`src/rtl/alu16_pkg.sv`:
```
// rtl/alu16_pkg.sv - opcodes, FSM states and opcode decode shared by the ALU16 arbiter
package alu16_pkg;

  localparam logic [2:0] OP_AND = 3'd0;
  localparam logic [2:0] OP_OR  = 3'd1;
  localparam logic [2:0] OP_ADD = 3'd2;
  localparam logic [2:0] OP_SUB = 3'd3;
  localparam logic [2:0] OP_SLT = 3'd4;

  typedef enum logic [1:0] {
    ST_IDLE   = 2'd0,
    ST_SETTLE = 2'd1,
    ST_RESP   = 2'd2
  } state_t;

  typedef struct packed {
    logic sub;
    logic op1;
    logic op2;
    logic illegal;
  } dec_t;

  // Maps a client opcode onto the ALU16 control pins {Sub, Op1, Op2}.
  function automatic dec_t decode_op(input logic [2:0] op);
    dec_t d;
    d = '0;
    case (op)
      OP_AND: d = '0;
      OP_OR:  d.op2 = 1'b1;
      OP_ADD: d.op1 = 1'b1;
      OP_SUB: begin
        d.sub = 1'b1;
        d.op1 = 1'b1;
      end
      OP_SLT: begin
        d.sub = 1'b1;
        d.op1 = 1'b1;
        d.op2 = 1'b1;
      end
      default: d.illegal = 1'b1;
    endcase
    return d;
  endfunction

endpackage

```
`src/rtl/alu16_arbiter_rr_arb2.sv`:
```
// rtl/alu16_arbiter_rr_arb2.sv - two-way round-robin grant
module rr_arb2 (
  input  logic valid0,
  input  logic valid1,
  input  logic last_grant,
  output logic grant0,
  output logic grant1
);

  // On a tie the requester that was not served last wins.
  assign grant0 = valid0 & (~valid1 | last_grant);
  assign grant1 = valid1 & (~valid0 | ~last_grant);

endmodule

```
`src/rtl/alu16_arbiter.sv`:
```
// rtl/alu16_arbiter.sv - shares one combinational ALU16 between two requesters
module alu16_arbiter
  import alu16_pkg::*;
#(
  parameter int WIDTH         = 16,
  parameter int SETTLE_CYCLES = 2
) (
  input  logic             clk,
  input  logic             rst_n,
  input  logic             req0_valid,
  output logic             req0_ready,
  input  logic [2:0]       req0_op,
  input  logic [WIDTH-1:0] req0_a,
  input  logic [WIDTH-1:0] req0_b,
  input  logic             req1_valid,
  output logic             req1_ready,
  input  logic [2:0]       req1_op,
  input  logic [WIDTH-1:0] req1_a,
  input  logic [WIDTH-1:0] req1_b,
  output logic             rsp_valid,
  input  logic             rsp_ready,
  output logic             rsp_id,
  output logic [WIDTH-1:0] rsp_f,
  output logic             rsp_cout,
  output logic             rsp_err,
  output logic [WIDTH-1:0] alu_a,
  output logic [WIDTH-1:0] alu_b,
  output logic             alu_sub,
  output logic             alu_op1,
  output logic             alu_op2,
  input  logic [WIDTH-1:0] alu_f,
  input  logic             alu_cout
);

  localparam int              CNT_W       = 4;
  localparam logic [CNT_W-1:0] SETTLE_LOAD = CNT_W'(SETTLE_CYCLES - 1);

  state_t             r_state;
  state_t             w_next_state;
  logic               r_last_grant;
  logic [CNT_W-1:0]   r_cnt;
  logic [WIDTH-1:0]   r_alu_a;
  logic [WIDTH-1:0]   r_alu_b;
  logic               r_alu_sub;
  logic               r_alu_op1;
  logic               r_alu_op2;
  logic               r_rsp_id;
  logic [WIDTH-1:0]   r_rsp_f;
  logic               r_rsp_cout;
  logic               r_rsp_err;

  logic               w_grant0;
  logic               w_grant1;
  logic               w_req0_ready;
  logic               w_req1_ready;
  logic               w_accept;
  logic               w_acc_id;
  logic [2:0]         w_op;
  logic [WIDTH-1:0]   w_a;
  logic [WIDTH-1:0]   w_b;
  dec_t               w_dec;

  rr_arb2 u_rr_arb2 (
    .valid0     (req0_valid),
    .valid1     (req1_valid),
    .last_grant (r_last_grant),
    .grant0     (w_grant0),
    .grant1     (w_grant1)
  );

  // Grants are one-hot, so grant1 alone selects the winning payload.
  assign w_acc_id = w_grant1;
  assign w_op     = w_grant1 ? req1_op : req0_op;
  assign w_a      = w_grant1 ? req1_a  : req0_a;
  assign w_b      = w_grant1 ? req1_b  : req0_b;
  assign w_dec    = decode_op(w_op);

  always_ff @(posedge clk) begin
    if (!rst_n) begin
      r_state <= ST_IDLE;
    end else begin
      r_state <= w_next_state;
    end
  end

  always_comb begin
    w_next_state = r_state;
    w_req0_ready = 1'b0;
    w_req1_ready = 1'b0;
    w_accept     = 1'b0;
    case (r_state)
      ST_IDLE: begin
        w_req0_ready = w_grant0;
        w_req1_ready = w_grant1;
        w_accept     = w_grant0 | w_grant1;
        if (w_accept) begin
          w_next_state = w_dec.illegal ? ST_RESP : ST_SETTLE;
        end
      end
      ST_SETTLE: begin
        if (r_cnt == '0) begin
          w_next_state = ST_RESP;
        end
      end
      ST_RESP: begin
        if (rsp_ready) begin
          w_next_state = ST_IDLE;
        end
      end
      default: w_next_state = ST_IDLE;
    endcase
  end

  always_ff @(posedge clk) begin
    if (!rst_n) begin
      r_last_grant <= 1'b1;
      r_cnt        <= '0;
      r_alu_a      <= '0;
      r_alu_b      <= '0;
      r_alu_sub    <= 1'b0;
      r_alu_op1    <= 1'b0;
      r_alu_op2    <= 1'b0;
      r_rsp_id     <= 1'b0;
      r_rsp_f      <= '0;
      r_rsp_cout   <= 1'b0;
      r_rsp_err    <= 1'b0;
    end else begin
      case (r_state)
        ST_IDLE: begin
          if (w_accept) begin
            r_last_grant <= w_acc_id;
            r_rsp_id     <= w_acc_id;
            // Illegal opcodes never touch the ALU pins; the response is synthesised here.
            if (w_dec.illegal) begin
              r_rsp_err  <= 1'b1;
              r_rsp_f    <= '0;
              r_rsp_cout <= 1'b0;
            end else begin
              r_alu_a   <= w_a;
              r_alu_b   <= w_b;
              r_alu_sub <= w_dec.sub;
              r_alu_op1 <= w_dec.op1;
              r_alu_op2 <= w_dec.op2;
              r_cnt     <= SETTLE_LOAD;
            end
          end
        end
        ST_SETTLE: begin
          if (r_cnt == '0) begin
            r_rsp_f    <= alu_f;
            r_rsp_cout <= alu_cout;
            r_rsp_err  <= 1'b0;
          end else begin
            r_cnt <= r_cnt - 1'b1;
          end
        end
        default: begin
        end
      endcase
    end
  end

  assign req0_ready = w_req0_ready;
  assign req1_ready = w_req1_ready;
  assign rsp_valid  = (r_state == ST_RESP);
  assign rsp_id     = r_rsp_id;
  assign rsp_f      = r_rsp_f;
  assign rsp_cout   = r_rsp_cout;
  assign rsp_err    = r_rsp_err;
  assign alu_a      = r_alu_a;
  assign alu_b      = r_alu_b;
  assign alu_sub    = r_alu_sub;
  assign alu_op1    = r_alu_op1;
  assign alu_op2    = r_alu_op2;

endmodule

```
`config.mk`:
```
export PLATFORM = asap7
export DESIGN_NAME = alu16_arbiter
export DESIGN_NICKNAME = d
export VERILOG_FILES = /design/src/rtl/alu16_pkg.sv /design/src/rtl/alu16_arbiter_rr_arb2.sv /design/src/rtl/alu16_arbiter.sv
export SDC_FILE = /design/constraint.sdc
export NUM_CORES = 1
export LEC_CHECK = 0
export BUFFER_PORTS_ARGS = -buffer_cell BUFx4_ASAP7_75t_R
export CORE_ASPECT_RATIO = 0.75
export CORE_MARGIN = 1.2
export CORE_UTILIZATION = 48
export CORNER = WC
export DETAILED_ROUTE_END_ITERATION = 12
export GPL_TIMING_DRIVEN = 0
export PLACE_DENSITY_LB_ADDON = 0.25
export SYNTH_ARGS = -nofsm -noshare
export SYNTH_HDL_FRONTEND = slang
export SYNTH_HIERARCHICAL = 1
export SYNTH_MINIMUM_KEEP_SIZE = 0
export SYNTH_SLANG_ARGS = --single-unit
export TNS_END_PERCENT = 50
```
`constraint.sdc`:
```
# times in ps, capacitances in fF
create_clock -name clk -period 995 [get_ports clk]
set_clock_uncertainty 5 [all_clocks]
set_input_delay 149.25 -clock clk [delete_from_list [all_inputs] [get_ports clk]]
set_output_delay 149.25 -clock clk [all_outputs]
set_load 2 [all_outputs]
```
=== Word-level counts from Yosys, hierarchy flattened ===
Index checks and enable logic that the tools add are counted.

* Bits in registers: 61
* Input bits: 92
* Output and inout port bits: 57
* Word-level logic and storage cells: 77

* Add/subtract/negate cells: 1
* Equal/unequal tests: 13
* Mux-type cells: 30
* Bitwise logic cells: 8
* Reduce and logical (&&, ||, !) cells: 13

{| class="wikitable"
|+ Operators with widths
! kind !! number
|-
| $mux 16 || 5
|-
| $pmux 16 s2 || 1
|-
| $mux 1 || 12
|-
| $mux 4 || 3
|-
| $ne 2x2->1 const B || 6
|-
| $mux 2 || 4
|-
| $pmux 4 s2 || 1
|-
| $reduce_and 4->1 || 2
|-
| $eq 3x2->1 const B || 2
|-
| $pmux 2 s3 || 1
|-
| $reduce_and 3->1 || 2
|-
| $reduce_or 5->1 || 1
|-
| $logic_not 4->1 || 1
|-
| $pmux 1 s2 || 2
|-
| $reduce_or 2->1 || 2
|-
| $sub 4x1->4 const B || 1
|-
| $eq 3x1->1 const B || 1
|-
| $eq 3x3->1 const B || 1
|-
| $logic_not 3->1 || 1
|-
| $mux 3 || 1
|-
| $not 1->1 || 3
|-
| $or 1x1->1 || 3
|-
| $reduce_or 3->1 || 1
|-
| $and 1x1->1 || 2
|-
| 6 further kinds || 6
|}

=== Depth between registers and ports, before layout ===
* Depth in word-level cells: 9
* Mapped depth: 11
* Depth with buffers taken out: 7

=== Hierarchy ===
Netlist, hierarchy kept.

{| class="wikitable"
|+ By module, submodules not included
! module !! times used !! cells each !! area each (µm²) !! sequential area each (µm²)
|-
| alu16_arbiter || 1 || 430 || 48.726 || 17.788
|-
| rr_arb2 || 1 || 3 || 0.277 || 0.000
|}

=== Worst setup path after synthesis ===
No wires, ideal clock.

* Path kind: input -> register
* Start: in req1_valid
* End: reg r_rsp_f[10] (netlist: rsp_f[10])
* Library setup time: 28.3 ps
* Data arrival time: 476.1 ps
* Required time: 961.7 ps
* Path slack: 485.6 ps
* Stages: 11
* Buffers on the path: 4
* Path through: INVx2 -> AOI21x1 -> BUFx6f -> INVx5 -> AO32x1 -> BUFx6f -> OA211x2 -> BUFx6f -> BUFx6f -> NOR2x1 -> OA21x2

* Elaborated cells on any way between the ends: 16
* Classes of those cells: eq/ne: 6; mux: 2; bitwise: 5; reduce/logical: 3

{| class="wikitable"
|+ RTL lines
! what !! RTL line !! source
|-
| start, declared || alu16_arbiter.sv:15 || <nowiki>input logic req1_valid,</nowiki>
|-
| $and 1x1->1 * || alu16_arbiter_rr_arb2.sv:12 || <nowiki>assign grant1 = valid1 & (~valid0 | ~last_grant);</nowiki>
|-
| via w_acc_id || alu16_arbiter.sv:57 || <nowiki>logic w_acc_id;</nowiki>
|-
| $mux 3 || alu16_arbiter.sv:73 || <nowiki>assign w_op = w_grant1 ? req1_op : req0_op;</nowiki>
|-
| $eq 3x3->1, or another cell as far along || alu16_pkg.sv:27 || <nowiki>case (op)</nowiki>
|-
| $reduce_or 5->1 (no source line) || n/a ||
|-
| $ne 2x2->1 (no source line) || n/a ||
|-
| $reduce_and 4->1 (no source line) * || n/a ||
|-
| end signal, assigned || alu16_arbiter.sv:150 || <nowiki>r_rsp_f <= alu_f;</nowiki>
|-
| end, declared || alu16_arbiter.sv:48 || <nowiki>logic [WIDTH-1:0] r_rsp_f;</nowiki>
|}

Mark *: on every way through the listed nets, which the timed path passes. The rest lies on a longest branch.
A chain may end at the register's enable or synchronous reset.

=== Final worst setup path ===
* Start: reg r_last_grant
* End: out req1_ready

* Longest elaborated chain between the ends: 4

{| class="wikitable"
|+ Ends and longest elaborated chain
! what !! RTL line !! source
|-
| start, declared || alu16_arbiter.sv:40 || <nowiki>logic r_last_grant;</nowiki>
|-
| start signal, assigned || alu16_arbiter.sv:131 || <nowiki>r_last_grant <= w_acc_id;</nowiki>
|-
| $not 1->1 || alu16_arbiter_rr_arb2.sv:12 ||
|-
| $or 1x1->1 || alu16_arbiter_rr_arb2.sv:12 ||
|-
| $and 1x1->1 || alu16_arbiter_rr_arb2.sv:12 ||
|-
| via w_acc_id || alu16_arbiter.sv:57 ||
|-
| $mux 1 || alu16_arbiter.sv:91 || <nowiki>case (r_state)</nowiki>
|-
| end, declared || alu16_arbiter.sv:16 || <nowiki>output logic req1_ready,</nowiki>
|}

The timed path passes the listed nets, and every way through them passes these cells.

==> results.py <==
metrics = {
    "setup_path": {
        "endpoint_kind": "primary output",
        "arrival_ps": 422,
        "reg2reg_from": "r_last_grant$_SDFFE_PN1P_",
        "r2r_end": "alu_op2$_SDFFE_PN0P_",
        "path_max_fanout": 10,
        "rr_worst_depth": 10,
        "worstSetupPathType": "flip-flop to primary output",
        "cp.required_ps": 841,
        "r2r_slack_ps": 504,
        "crit_path_start_kind": "flip-flop",
    },
    "timing": {
        "slew_viol_final": 0,
        "setup_violations": 0,
        "worst_pin_slew_ps": 88.5,
        "max_freq_mhz": 1730,
        "hold_viol_final": 0,
        "relSlewSlack_pct": 72.3,
        "setup_slack_ps": 418,
        "grt_setup_unrepaired": "false",
        "fin_crit_ps": 577,
        "tns_ps": 0,
        "finalCritPeriodShare_pct": 57.9,
    },
    "clock_network": {
        "cts_made_buffers": 9,
        "clock_sinks": 61,
        "root_buffer": "BUFx4",
        "clkLatencyLatePin_ps": 87,
        "cts_resized": 0,
        "cts_setup_buffers": 0,
        "clock_path_buffers": 2,
        "tritoncts": "done",
        "cts_hold_buf": 0,
        "clk_pin_slew_worst_paths_ps": 30,
        "htree_levels": 3,
    },
    "worst_hold_path": {
        "min_path_cells": 2,
        "min_from": "r_cnt[3]$_SDFFE_PN0P_",
        "hold_path.class": "flip-flop to flip-flop",
        "min_to": "r_cnt[3]$_SDFFE_PN0P_",
    },
    "power_and_ir_drop": {
        "internal_power_mw": 0.159,
        "p_per_area_nw_per_um2": 3310,
        "p_leak_nw": 1030,
        "swShare_pct": 28.9,
        "ir_drop_mv": 0.987,
        "pwr-share-clk_pct": 23.5,
        "seqPwrFrac_pct": 34.0,
        "p_sw_mw": 0.0651,
        "p_comb_share_pct": 42.5,
        "finalPower_mw": 0.226,
    },
    "grt": {
        "grt_pass1_vias": 4063,
        "overflow": 0,
        "grt_max_degree": 11,
        "grt.total_usage_pct": 9.06,
        "grt_pass1_wl_um": 1820,
    },
    "floorplanning": {
        "die_h_um": 11.2,
        "row_count": 31,
        "die_w_um": 14.1,
        "io_pins": 149,
        "die-area_um2": 157,
        "core-area_um2": 97.2,
        "start_util_pct": 50.4,
    },
    "routing": {
        "ant_nets": 0,
        "drt-vias-per-instance": 6.11,
        "vias": 4027,
        "first_pass_iters": 3,
        "drc_errors": 0,
        "routed_wirelength_um": 1140,
        "drt-wirelength-per-cell_um": 1.73,
        "drt_iter0_drc": 63,
    },
    "layout": {
        "area_delta_synth_final_pct": 39.1,
        "n_fill_cell": 547,
        "layout-drive-gt1-share_pct": 57.5,
        "diodes": 0,
        "nets": 684,
        "seqCellArea_um2": 17.8,
        "multi_input_area_um2": 22.7,
    },
    "logic_synthesis": {
        "synth_compound_area_share_pct": 22.4,
        "yosys_register_bits": 61,
        "netlist_area_um2": 49.0,
        "yosysSeqAreaShare_pct": 36.3,
        "ys_types": 23,
        "synth_comb_area_leader": "simple AND/OR/NAND/NOR gates",
        "synth_fp_nets": 525,
        "yosys.area.top_type": "DFFHQNx1",
        "syn_inst": 433,
        "netlist.area_leader.share_pct": 36.3,
        "synthSimpleGateAreaFrac_pct": 23.6,
        "syn_avg_cell_area_um2": 0.113,
        "synthAdderAreaFrac_pct": 0,
        "yosysWarnings": 33,
        "synth_area_leaders": "DFFHQNx1 36%, OA211x2 9.0%, BUFx2 8.9%",
        "yosys.area_share.xor_xnor_pct": 0.327,
    },
    "job": {
        "cap_violations": 0,
    },
    "place": {
        "dp_hpwl_um": 926,
        "place_ws_ps": 420,
        "gp_congestion": 0.535,
        "port_buffers": 148,
    },
    "status": {
        "status": "finished clean",
    },
}
worst max path at each step:
stage	startpoint	end	slack [ps]	cells past startpoint
detailed placement	req1_valid	alu_op2$_SDFFE_PN0P_	420	11
floorplan	req1_valid	rsp_f[10]$_SDFFE_PN0P_	486	11
finish	r_last_grant$_SDFFE_PN1P_	req1_ready	418	7
global route	r_last_grant$_SDFFE_PN1P_	req1_ready	398	7
global placement	req1_valid	alu_op2$_SDFFE_PN0P_	422	11
CTS	r_last_grant$_SDFFE_PN1P_	req1_ready	412	7
power groups by stage:
stage	clock network [mW]	logic [mW]	registers, mW
after global routing	0.0557	0.100	0.0770
after detailed placement	0	0.0959	0.0788
after global placement	0	0.0953	0.0787
after CTS	0.0538	0.0963	0.0766
final	0.0530	0.0959	0.0767
after floorplan	0	0.0671	0.0784
final cells by class:
class | count | share of cell area, %
multi-input cells | 239 | 33.3
well taps | 62 | 2.65
clock buffers | 16 | 3.27
repair buffers | 148 | 22.2
flip-flops and latches | 61 | 26.1
plain buffers | 69 | 8.26
inverters | 64 | 4.21
registers in the layout (all words and copies together) (netlist names):
| register | flops |
|---|---|
| alu_a | 16 |
| alu_b | 16 |
| alu_op1 | 1 |
| alu_op2 | 1 |
| alu_sub | 1 |
| r_cnt | 4 |
| r_last_grant | 1 |
| r_state | 2 |
| rsp_cout | 1 |
| rsp_err | 1 |
| rsp_f | 16 |
| rsp_id | 1 |
cell usage after synthesis (all sizes together):
cell and number:
DFFHQN 61, AOI22 1, OR3 35, NAND2 5
OR2 6, AND3 24, XOR2 1, AOI21 5
AO21 37, NOR2 20, AO32 1, OAI21 1
BUF 69, AND4 2, OA21 23, AND2 40
INV 64, OA211 38
cells by family (layout without fill, tap and decap cells):
| family | after synthesis | after routing |
|---|---|---|
| compound gates | 106 | 106 |
| simple gates | 132 | 132 |
| flops | 61 | 61 |
| buf+inv | 133 | 297 |
| xor+xnor | 1 | 1 |
critical path: stages, from the launching register on:
cell	delay (ps)
DFFHQNx1	85
INVx1	25
AOI21x1	28
BUFx6f	39
BUFx2	48
AND3x1	42
BUFx2	30
BUFx4	37
layer usage:
layer | GRT usage [%] | vias up | wire length (um)
M7 | 0 | - | 0
M6 | 0 | 0 | 0
M5 | 3.82 | 0 | 74
M4 | 5.22 | 81 | 136
M3 | 16.2 | 232 | 465
M2 | 19.5 | 2017 | 466
M1 | - | 1697 | -
stage by stage:
step | cell area, um2 | std cells | hold WS [ps] | utilization [%]
floorplan | 49.0 | 433 | 82.9 | -
global placement | 65.9 | 643 | 85.8 | 67.8
detailed placement | 65.9 | 643 | 86.9 | 67.8
CTS | 68.1 | 659 | 87.7 | 70.1
global route | 68.1 | 659 | 92.0 | 70.1
finish | 68.1 | 659 | 87.8 | 70.1
layout by cell type (no fill, tap or decap), types with 3 or more instances in the layout:
master	count
OR2x2	6
DFFHQNx1	61
INVx1	62
AND3x1	24
BUFx3	3
NOR2x1	20
AO21x1	37
BUFx2	60
NAND2x1	5
OA21x2	23
AND2x2	40
BUFx4f	4
AOI21x1	5
OA211x2	38
BUFx6f	5
BUFx4	157
OR3x1	35
Power figures use the tool's default switching activity.
